===== src/rtl/pwm_audio_pkg.sv =====
// Shared definitions for the PWM audio path: default widths, midscale and the
// sample-scheduler state encoding.
package pwm_audio_pkg;

    localparam int SAMPLE_W_DEF = 12;
    localparam int PERIOD_DEF   = 4095;
    localparam logic [SAMPLE_W_DEF-1:0] MID = SAMPLE_W_DEF'(1 << (SAMPLE_W_DEF - 1));

    typedef enum logic [2:0] {
        IDLE     = 3'd0,
        RUN      = 3'd1,
        MUTING   = 3'd2,
        MUTED    = 3'd3,
        UNMUTING = 3'd4
    } sched_state_t;

endpackage


===== src/rtl/sync_fifo.sv =====
// Small synchronous FIFO with occupancy count and a flush that clears it in
// one clock. The head entry is always visible on dout.
module sync_fifo #(
    parameter  int DEPTH = 4,
    parameter  int WIDTH = 12,
    localparam int PTR_W = $clog2(DEPTH),
    localparam int LVL_W = PTR_W + 1
) (
    input  logic             clk,
    input  logic             rst,
    input  logic             flush,
    input  logic             push,
    input  logic [WIDTH-1:0] din,
    input  logic             pop,
    output logic [WIDTH-1:0] dout,
    output logic [LVL_W-1:0] level,
    output logic             empty
);

    logic [WIDTH-1:0] mem [DEPTH];
    logic [PTR_W-1:0] wr_ptr;
    logic [PTR_W-1:0] rd_ptr;
    logic             do_push;
    logic             do_pop;

    // Flush wins over a same-cycle push, so that entry is lost.
    assign empty   = (level == '0);
    assign do_push = push && (level != LVL_W'(DEPTH)) && !flush;
    assign do_pop  = pop && !empty && !flush;
    assign dout    = mem[rd_ptr];

    always_ff @(posedge clk) begin
        if (do_push) begin
            mem[wr_ptr] <= din;
        end
    end

    always_ff @(posedge clk) begin
        if (rst || flush) begin
            wr_ptr <= '0;
            rd_ptr <= '0;
            level  <= '0;
        end else begin
            if (do_push) begin
                wr_ptr <= wr_ptr + PTR_W'(1);
            end
            if (do_pop) begin
                rd_ptr <= rd_ptr + PTR_W'(1);
            end
            if (do_push && !do_pop) begin
                level <= level + LVL_W'(1);
            end else if (!do_push && do_pop) begin
                level <= level - LVL_W'(1);
            end
        end
    end

endmodule


===== src/rtl/pwm_sample_sched.sv =====
// Frame scheduler in front of pwm_audio: buffers producer samples and releases
// one per PWM frame at the frame boundary, with underrun hold and mute ramps.
module pwm_sample_sched
    import pwm_audio_pkg::*;
#(
    parameter  int SAMPLE_W   = SAMPLE_W_DEF,
    parameter  int PERIOD     = PERIOD_DEF,
    parameter  int FIFO_DEPTH = 4,
    parameter  int RAMP_STEP  = 64,
    localparam int LVL_W      = $clog2(FIFO_DEPTH) + 1
) (
    input  logic                clk,
    input  logic                rst,
    input  logic                en,
    input  logic                mute,
    input  logic                s_valid,
    output logic                s_ready,
    input  logic [SAMPLE_W-1:0] s_data,
    output logic [SAMPLE_W-1:0] sample,
    output logic                frame_strobe,
    output logic                underrun,
    output logic [LVL_W-1:0]    fifo_level,
    output logic [2:0]          state
);

    localparam int CNT_W = (PERIOD > 1) ? $clog2(PERIOD) : 1;
    localparam logic [CNT_W-1:0]           LAST    = CNT_W'(PERIOD - 1);
    localparam logic [SAMPLE_W-1:0]        MID_S   = SAMPLE_W'(1 << (SAMPLE_W - 1));
    localparam logic [SAMPLE_W-1:0]        STEP_U  = SAMPLE_W'(RAMP_STEP);
    localparam logic signed [SAMPLE_W:0]   STEP_S  = (SAMPLE_W + 1)'(RAMP_STEP);

    sched_state_t        st;
    logic [CNT_W-1:0]    cnt;
    logic [SAMPLE_W-1:0] target;
    logic [SAMPLE_W-1:0] head;
    logic                fifo_empty;
    logic                push;
    logic                pop;
    logic [SAMPLE_W-1:0] unmute_tgt;
    logic [SAMPLE_W-1:0] mute_step;
    logic [SAMPLE_W-1:0] unmute_step;

    // One step of at most RAMP_STEP toward tgt; lands exactly on tgt when close.
    function automatic logic [SAMPLE_W-1:0] ramp_toward(
        input logic [SAMPLE_W-1:0] cur,
        input logic [SAMPLE_W-1:0] tgt
    );
        logic signed [SAMPLE_W:0] diff;
        diff = $signed({1'b0, tgt}) - $signed({1'b0, cur});
        if (diff > STEP_S) begin
            return cur + STEP_U;
        end else if (diff < -STEP_S) begin
            return cur - STEP_U;
        end else begin
            return tgt;
        end
    endfunction

    // Handshake: a sample transfers on any clock where s_valid && s_ready.
    // s_ready looks only at the registered level, so a pop in the same cycle
    // never frees room for a push; it also drops in reset and while idle.
    assign s_ready      = !rst && (st != IDLE) && (fifo_level < LVL_W'(FIFO_DEPTH));
    assign push         = s_valid && s_ready && en;
    assign frame_strobe = !rst && en && (st != IDLE) && (cnt == LAST);
    assign pop          = frame_strobe && !fifo_empty;

    assign unmute_tgt  = fifo_empty ? target : head;
    assign mute_step   = ramp_toward(sample, MID_S);
    assign unmute_step = ramp_toward(sample, unmute_tgt);
    assign state       = st;

    sync_fifo #(
        .DEPTH (FIFO_DEPTH),
        .WIDTH (SAMPLE_W)
    ) u_fifo (
        .clk   (clk),
        .rst   (rst),
        .flush (!en),
        .push  (push),
        .din   (s_data),
        .pop   (pop),
        .dout  (head),
        .level (fifo_level),
        .empty (fifo_empty)
    );

    always_ff @(posedge clk) begin
        if (rst || !en) begin
            st       <= IDLE;
            cnt      <= '0;
            sample   <= MID_S;
            target   <= MID_S;
            underrun <= 1'b0;
        end else begin
            underrun <= 1'b0;
            if (st == IDLE) begin
                cnt <= '0;
                st  <= mute ? MUTED : RUN;
            end else begin
                cnt <= (cnt == LAST) ? '0 : cnt + CNT_W'(1);
                if (frame_strobe) begin
                    // Remember the newest stream value as the unmute target.
                    if (!fifo_empty) begin
                        target <= head;
                    end
                    case (st)
                        RUN: begin
                            if (!fifo_empty) begin
                                sample <= head;
                            end else begin
                                underrun <= 1'b1;
                            end
                            if (mute) begin
                                st <= MUTING;
                            end
                        end
                        MUTING: begin
                            sample <= mute_step;
                            if (mute_step == MID_S) begin
                                st <= MUTED;
                            end
                        end
                        MUTED: begin
                            sample <= MID_S;
                            if (!mute) begin
                                st <= UNMUTING;
                            end
                        end
                        UNMUTING: begin
                            if (mute) begin
                                sample <= mute_step;
                                st     <= (mute_step == MID_S) ? MUTED : MUTING;
                            end else begin
                                sample <= unmute_step;
                                if (unmute_step == unmute_tgt) begin
                                    st <= RUN;
                                end
                            end
                        end
                        default: begin
                            st <= IDLE;
                        end
                    endcase
                end
            end
        end
    end

endmodule


===== config.mk =====
export PLATFORM = ihp-sg13g2
export DESIGN_NAME = pwm_sample_sched
export DESIGN_NICKNAME = d
export VERILOG_FILES = /design/src/rtl/pwm_audio_pkg.sv /design/src/rtl/sync_fifo.sv /design/src/rtl/pwm_sample_sched.sv
export SDC_FILE = /design/constraint.sdc
export NUM_CORES = 1
export LEC_CHECK = 0
export ABC_AREA = 1
export BUFFER_PORTS_ARGS = -buffer_cell sg13g2_buf_2
export CAP_MARGIN = 30
export CORE_MARGIN = 20
export CORE_UTILIZATION = 40
export CTS_BUF_LIST = sg13g2_buf_4
export DETAILED_ROUTE_END_ITERATION = 16
export HOLD_SLACK_MARGIN = 0.06
export SLEW_MARGIN = 20
export SYNTH_ARGS = -nofsm -noshare
export SYNTH_HDL_FRONTEND = slang
export SYNTH_SLANG_ARGS = --single-unit

===== constraint.sdc =====
create_clock -name clk -period 2.9 [get_ports clk]
set_input_delay 0.145 -clock clk [delete_from_list [all_inputs] [get_ports clk]]
set_output_delay 0.145 -clock clk [all_outputs]
set_load 0.03 [all_outputs]

# Word level (Yosys, flattened, before mapping)
# Memory sizes are Yosys's and may differ from the RTL's. A register that Yosys moved wholly into a read port is not among the register bits.
# Cells that the tools add are included.
word_totals:
  register_bits: 47
  mem_bits_rw: 48
  input_bits: 17
  out_inout_bits: 21
  wordCells: 95
  n_memories: 1
op_classes:
  n_addsub: 9
  order_cmp: 5
  n_eq_ne: 13
  n_mux: 25
  n_bitwise: 3
  reduce_logical: 31
memory_table:
  columns: ["name", "depth", "word_bits", "read_ports", "rd_ports_with_merged_regs", "wr", "line_no", "text"]
  rows:
  - ["u_fifo.mem", 4, 12, 1, 1, 1, "sync_fifo.sv:20", "logic [WIDTH-1:0] mem [DEPTH];"]
op_table:
  columns: ["cell", "count"]
  rows:
  - ["$mux W12", 7]
  - ["$pmux W12 S4", 1]
  - ["$mux W3", 9]
  - ["$gt A13 B8 Y1 const B", 2]
  - ["$lt A13 B7 Y1 const B", 2]
  - ["$eq A12 B12 Y1 const B", 2]
  - ["$logic_and A1 B1 Y1", 14]
  - ["$sub A12 B12 Y13", 1]
  - ["$sub A12 B12 Y13 const A", 1]
  - ["$add A12 B1 Y12 const B", 1]
  - ["$add A12 B7 Y12 const B", 1]
  - ["$eq A12 B12 Y1", 1]
  - ["$ne A3 B3 Y1 const B", 4]
  - ["$pmux W3 S4", 1]
  - ["$sub A12 B7 Y12 const B", 1]
  - ["$eq A3 B2 Y1 const B", 2]
  - ["$logic_not A3 Y1", 2]
  - ["$mux W2", 3]
  - ["$logic_not A1 Y1", 5]
  - ["$reduce_and A5 Y1", 1]
  - ["$add A2 B1 Y2 const B", 2]
  - ["$mux W1", 4]
  - ["$ne A4 B4 Y1 const B", 1]
  - ["$reduce_and A4 Y1", 1]
  - ["14 further kinds", 17]

# Logic depth before layout (Yosys ltp)
# Gate-level depths: netlist of the first run.
depth:
  word_depth: 12
  mapped_depth: 31

# By module
# A second synthesis of the first run with hierarchy kept.
unflattened:
  cells_unflattened: 796
  hier_area_um2: 10760.6
by_module_without_submodules:
  columns: ["module", "instances", "cells_per_inst", "area_per_inst_um2", "seq_area_each_um2"]
  rows:
  - ["pwm_sample_sched", 1, 501, 5981.9, 1959.6]
  - ["sync_fifo", 1, 295, 4778.7, 2792.4]

# Worst setup path before layout of the first run
# No wires, ideal clock.
synth_timing:
  kind: "flip-flop to flip-flop"
  startpoint: "register u_fifo.level[0]"
  endpoint: "register st[0], in the netlist state[0]"
  t_arrival_ns: 2.099
  required_time_ns: 2.780
  slack_ns: 0.680
  path_stages_with_launch: 29
  n_path_buf: 2
  period_less_slack_ns: 2.220
  path_cell_list: "dfrbpq_1 -> nor3_2 -> inv_4 -> buf_8 -> nand3_1 -> nand3_1 -> nand2_1 -> nor2b_2 -> nand2_2 -> nand2_1 -> nand2_1 -> nand2_2 -> nand2b_2 -> nand2_2 -> nand2_1 -> xor2_1 -> nand2_1 -> nor2_1 -> nand2_1 -> inv_1 -> nand2_1 -> nand2b_2 -> nand2_2 -> inv_4 -> o21ai_1 -> buf_4 -> nor2_2 -> a21oi_2 -> nor2_2"
synth_via:
  elab_chain_cells: 9
  elab_cells_between_ends: 10
  classes_between: "add/sub (1); order compare (2); eq/ne (2); mux (3); reduce/logical (2)"
synth_rtl:
  columns: ["item", "line_no", "text"]
  rows:
  - ["start: declaration", "sync_fifo.sv:16", "output logic [LVL_W-1:0] level,"]
  - ["start signal: assignment", "sync_fifo.sv:51", "level <= level + LVL_W'(1);"]
  - ["start signal: assignment", "sync_fifo.sv:53", "level <= level - LVL_W'(1);"]
  - ["$logic_not A3 Y1 *", "sync_fifo.sv:27", "assign empty = (level == '0);"]
  - ["$mux W12 *", null, null]
  - ["$sub A12 B12 Y13", "pwm_sample_sched.sv:49", "diff = $signed({1'b0, tgt}) - $signed({1'b0, cur});"]
  - ["$lt A13 B7 Y1", "pwm_sample_sched.sv:52", "end else if (diff < -STEP_S) begin"]
  - ["$mux W12", "pwm_sample_sched.sv:52", null]
  - ["$mux W12", "pwm_sample_sched.sv:50", "if (diff > STEP_S) begin"]
  - ["$eq A12 B12 Y1 *", "pwm_sample_sched.sv:135", "if (unmute_step == unmute_tgt) begin"]
  - ["$ne A4 B4 Y1 (no source line) *", null, null]
  - ["$reduce_and A5 Y1 (no source line) *", null, null]
  - ["end signal: assignment", "pwm_sample_sched.sv:98", "st <= mute ? MUTED : RUN;"]
  - ["end signal: assignment", "pwm_sample_sched.sv:132", "st <= (mute_step == MID_S) ? MUTED : MUTING;"]
  - ["end: declaration", "pwm_sample_sched.sv:32", "sched_state_t st;"]
# Mark *: on every way between the ends. The rest lies on a longest branch, timed or not.
# A chain may end at the register's enable or synchronous reset.

==> metrics.txt, run 1 <==
outcome=complete, but fails checks; failing checks=fanout limit; Num Clock Sinks=97; n_taps=0; # diodes=0; Top FF cell, synth=dfrbpq_1; grt ovf=0; core area=around 26000 um^2; total power=between 2 and 3 mW; DIE HEIGHT=203 um; WP data required=3.09 ns; Worst Tran Pin Value=approximately 0.49 ns; area grow syn2layout=14.4%; syn_area_per_cell=between 10 and 15 um^2; initial DRC count=309; RSZ-0062 raised after global routing=false; DRC Markers=0; first-pass GRT wire length=32900 um; Die ar.=41200 um^2; yosys warns=1; most prevalent standard cell on the critical path=nand2_1; Max FO, Critical Path=8; Clock transition at path regs=0.05 ns; post-synthesis cell area=around 11000 um^2; Final ANT Viol Nets=0; # setup viols final=0; Ports=38; largest net degree at the start of global routing=17; vias in the first global route=5535; port bufs=37; Post-Syn Instances=~800; HP Class=input port to flop; dpl cell area=11600 um^2; worst setup margin=~0.33 ns; max-slew violation count=0; VDD IR-drop max=0.00378 V; via count=5431; synth top area cells=dfrbpq_1 (45%), nand2_1 (12%), a21oi_1 (7.3%), o21ai_1 (7.3%), nor2_1 (5.3%); Max Fclk=about 390 MHz; number of cell rows=between 40 and 50; vias per cell=5.52; WP buf/inv=5; CTS root buf=buf_4; Startpoint Class=flop; period utilization=0.885; nets=988; post-synthesis cell type count=32; Power Dens Cells=236 nW/um^2; Lkg Pwr=888 nW; Setup CP Type=flop to flop; DP HPWL=15900 um; clk_skew=0.00837 ns; final hold vios=0; GRT Resource Usage Total=0.0679; Yosys top cell area share=0.447; top cells by count, synth=nand2_1 (175), dfrbpq_1 (97), inv_1 (87); post-synthesis register bit count=97; Pre-antenna DRT Iters=4; Crit-path slowest cell=dfrbpq_2; WL/cell=20.6 um; Initial Util=0.411; Worst path top cell family by delay=simple AND/OR/NAND/NOR gates; htree depth=4; Slowest Stage Delay on Critical Path=0.23 ns; TritonCTS Buffers=17; Min-Delay Startpoint=s_data[0]; Die Width=203 um; Worst-Skew Late Latency=0.31 ns; top-count cell post-synth=nand2_1; share of layout cells above drive strength 1=0.0986; pre-CTS setup slack=0.207 ns; CTS Buffer Depth=2; worst path arrival time=2.75 ns; relative slew slack=0.803; gpl congestion=0.479; dominant cell type by area after synthesis=dfrbpq_1; fin crit period=2.57 ns; Routed WL=20300 um; initial antenna violation count=0; Worst setup EP type=flop; CTS tree=done; Final Cell Area=12100 um^2; maxcap violations=0; Setup TNS=0 ns; max-fanout violation count=1; sequential element share of the synthesized area=0.447
[layer usage]
layer	routed length, um	vias up	global-route usage
Metal1	-	2927	-
Metal2	9790	2383	0.156
Metal3	9600	121	0.117
Metal4	905	0	0.00383
Metal5	0	-	0
[worst paths after layout]
kind	endpoint	slack [ns]	cells after the start
max	state[2]	0.33	27
min	u_fifo.mem[3][0]	0.08	3
max reg2reg	state[2]	0.33	27
min reg2reg	cnt[0]	0.29	1
[sequential cells by signal (all words and copies together) (netlist names), named ones only]
register / flops
u_fifo.mem: 48
cnt: 12
sample: 12
target: 12
state: 3
u_fifo.level: 3
u_fifo.rd_ptr: 2
u_fifo.wr_ptr: 2
underrun: 1
[per-stage QoR]
stage                     instances   util  hold WS (ns)
after detailed placement        937  0.449         0.272
after global placement          937  0.449         0.274
after global routing            984  0.470        0.0731
final                           984  0.470        0.0792
after floorplan                 894      -         0.256
after CTS                       974  0.465        0.0621
[logic make-up (layout without fill, tap and decap cells)]
family | count (synthesis) | after routing | share of synthesized area
buf+inv | 126 | 216 | 0.0815
xor+xnor | 14 | 14 | 0.0191
flops | 97 | 97 | 0.447
compound gates | 188 | 188 | 0.168
simple gates | 372 | 372 | 0.284
other cells | 1 | 97 | 0.000683
[cells in the final DEF, fill, tap and decap left out, drive strengths merged]
cell / Yosys / final
a21o: 1 / 1
a21oi: 89 / 89
a221oi: 7 / 7
a22oi: 6 / 6
and2: 2 / 2
and3: 5 / 5
buf: 36 / 100
dfrbpq: 97 / 97
dlygate4sd3: 0 / 11
inv: 90 / 105
nand2: 195 / 195
nand2b: 12 / 12
nand3: 30 / 30
nand4: 1 / 1
nor2: 81 / 81
nor2b: 14 / 14
nor3: 28 / 28
nor4: 3 / 3
o21ai: 85 / 85
or2: 1 / 1
tiehi: 1 / 97
xnor2: 12 / 12
xor2: 2 / 2
[cell type report]
cell class / count / area (um^2)
inverter: 90 / 506
tie: 97 / 704
fill: 1629 / 13700
sequential: 97 / 4750
clock inverter: 15 / 81.6
timing repair buffer: 94 / 860
clock buffer: 17 / 247
multi-input combinational: 574 / 5000
[repair_timing]
item,4_1_cts,5_1_grt
gates resized for setup,0,6
endpoints found under the hold margin,8,7
setup buffers,0,4
hold buffers,5,6
setup endpoints to repair,0,13
[worst reg2reg max path, stage delays in order, from the launching register on]
cell and delay (ns):
dfrbpq_2 0.23, inv_4 0.05, buf_1 0.14, nand2_1 0.08, nand3_1 0.04, nand2_1 0.14, a21oi_2 0.15, nor2_1 0.07
nor2_2 0.06, nand2_2 0.08, nand3_1 0.06, nand2_1 0.07, nand2_2 0.04, nand3_1 0.14, nand2_2 0.06, nand2_1 0.07
xnor2_1 0.11, nor2_1 0.07, nand2_1 0.08, inv_1 0.04, nand2_1 0.06, nand2b_2 0.06, nand2_2 0.14, inv_4 0.08
o21ai_1 0.07, buf_2 0.12, o21ai_1 0.10, a21oi_1 0.05
[where the power goes]
group	internal, mW	total, mW	switching [mW]
logic	0.135	0.388	0.252
clock network	0.230	0.550	0.320
registers	1.90	1.93	0.0273
No activity file was read; power rests on OpenSTA's default activity.
==> run 2: changes to the inputs <==
--- a/config.mk
+++ b/config.mk
@@ -13,6 +13,7 @@
 export CTS_BUF_LIST = sg13g2_buf_4
 export DETAILED_ROUTE_END_ITERATION = 16
 export HOLD_SLACK_MARGIN = 0.06
+export RECOVER_POWER = 100
 export SLEW_MARGIN = 20
 export SYNTH_ARGS = -nofsm -noshare
 export SYNTH_HDL_FRONTEND = slang
==> metrics.txt, run 2 (synthesis gave the netlist of run 1 again) <==
Pre-antenna DRT Iters=4; commonest non-fill, non-tap cell in the layout=nand2_1; DP HPWL=15900 um; Detail Route Metal4 WL=1030 um; GRT Resource Usage Total=0.0679; via count=5447; worst hold slack=0.0790 ns; worst path arrival time=2.76 ns; Fill cells=1641; outcome=complete, but fails checks; largest net degree at the start of global routing=17; Worst Reg2Reg Path Length in Cells=28; Max FO, Critical Path=8; Power Dens Cells=237 nW/um^2; vias in the first global route=5535; Min-Delay Startpoint=s_data[0]; worst setup margin=0.328 ns; Die ar.=41200 um^2; grt ovf=0; max reg flops=48; share of layout cells above drive strength 1=0.0762; area grow syn2layout=14.0%; Routed WL=20300 um; period utilization=0.887; max-fanout violation count=1; Worst setup EP type=flop; WP data required=roughly 3.1 ns; Top reg by flops=u_fifo.mem; Initial Util=0.411; Max Fclk=a little under 400 MHz; first-pass GRT wire length=32900 um; HP Class=input port to flop; Clock transition at path regs=0.05 ns; initial antenna violation count=0; Lkg Pwr=888 nW; Num Clock Sinks=97; initial DRC count=302; maxcap violations=0; number of cell rows=42; core area=25800 um^2; Die Width=203 um; Metal3 Wirelength=between 9000 and 10000 um; clk_skew=0.00754 ns; DRC Markers=0; Final Util=0.469; Slowest Stage Delay on Critical Path=0.23 ns; most prevalent standard cell on the critical path=nand2_1; pre-CTS setup slack=0.207 ns; # setup viols final=0; htree depth=4; Setup CP Type=flop to flop; gpl congestion=0.479; commonest cells after routing, fill and taps aside=nand2_1 (175), inv_1 (102), tiehi (97), dfrbpq_1 (96); Hold EP=u_fifo.mem[3][0]; Ports=38; CTS root buf=buf_4; VDD IR-drop max=0.00379 V; fin crit period=2.57 ns; relative slew slack=0.804; TritonCTS Buffers=17; RR Endpoint=state[0]; Worst Hold Depth=3; Worst Tran Pin Value=0.493 ns; CTS tree=done; vias per cell=5.54; Setup TNS=0 ns; DRT Metal2 WL=9700 um; n_taps=0; final hold vios=0; max-slew violation count=0; Startpoint Class=flop; Final ANT Viol Nets=0; register-to-register setup slack=between 0.3 and 0.4 ns; DIE HEIGHT=just over 200 um; total power=2.87 mW; Crit-path slowest cell=dfrbpq_2; port bufs=37; RSZ-0062 raised after global routing=false; failing checks=fanout limit; WL/cell=slightly above 20 um; nets=about 990; Worst-Skew Late Latency=0.31 ns; CTS Buffer Depth=2; # diodes=0
## run 2: changes by cell type in the layout (fill, tap and decap cells not counted)
cell | previous run | this run
buf_1 | 40 | 61
nor2_1 | 77 | 78
buf_2 | 43 | 22
nor2_2 | 4 | 3
## run 2: worst max path at each step
stage	startpoint	endpoint	slack, ns	cells past startpoint
2_1_floorplan	u_fifo.level[0]	state[0]	0.68	28
4_1_cts	flop	state[1]	0.18	22
3_5_place_dp	flop	state[1]	0.21	25
6_report	flop	state[0]	0.33	28
5_1_grt	flop	state[0]	0.01	27
3_3_place_gp	flop	state[2]	0.32	23
## run 2: critical path: cells and delay by family (launching register included)
kind / cells / cell delay [ns]
compound gates: 3 / 0.26
xor+xnor: 1 / 0.11
buf+inv: 5 / 0.42
flops: 1 / 0.23
simple gates: 19 / 1.45
## run 2: stage by stage
stage	cell area (um^2)	cells
5_1_grt	12100	984
4_1_cts	12000	974
6_report	12100	984
3_5_place_dp	11600	937
2_1_floorplan	11300	894
3_3_place_gp	11600	937
## run 2: repair_timing
item,4_1_cts,5_1_grt
setup endpoints to repair,0,13
setup buffers,0,4
endpoints found under the hold margin,8,7
hold buffers,5,6
resized for setup,0,6
## run 2: area by class of cell
| class | count | area (um^2) | share of cell area |
|---|---|---|---|
| timing repair buffer | 94 | 822 | 0.0679 |
| inverter | 90 | 506 | 0.0418 |
| multi-input combinational | 574 | 4990 | 0.412 |
| tie | 97 | 704 | 0.0581 |
| sequential | 97 | 4750 | 0.393 |
| clock buffer | 17 | 247 | 0.0204 |
| clock inverter | 15 | 81.6 | 0.00674 |
## run 2: where the power goes
part	switching, mW	total, mW	internal, mW
registers	0.0277	1.93	1.90
logic	0.251	0.385	0.134
clock network	0.318	0.549	0.230
total	0.597	2.87	2.27
## run 2: per-layer routing
layer	share of wire	GRT usage
Metal5	0	0
Metal4	0.051	0.00383
Metal3	0.47	0.117
Metal2	0.48	0.156
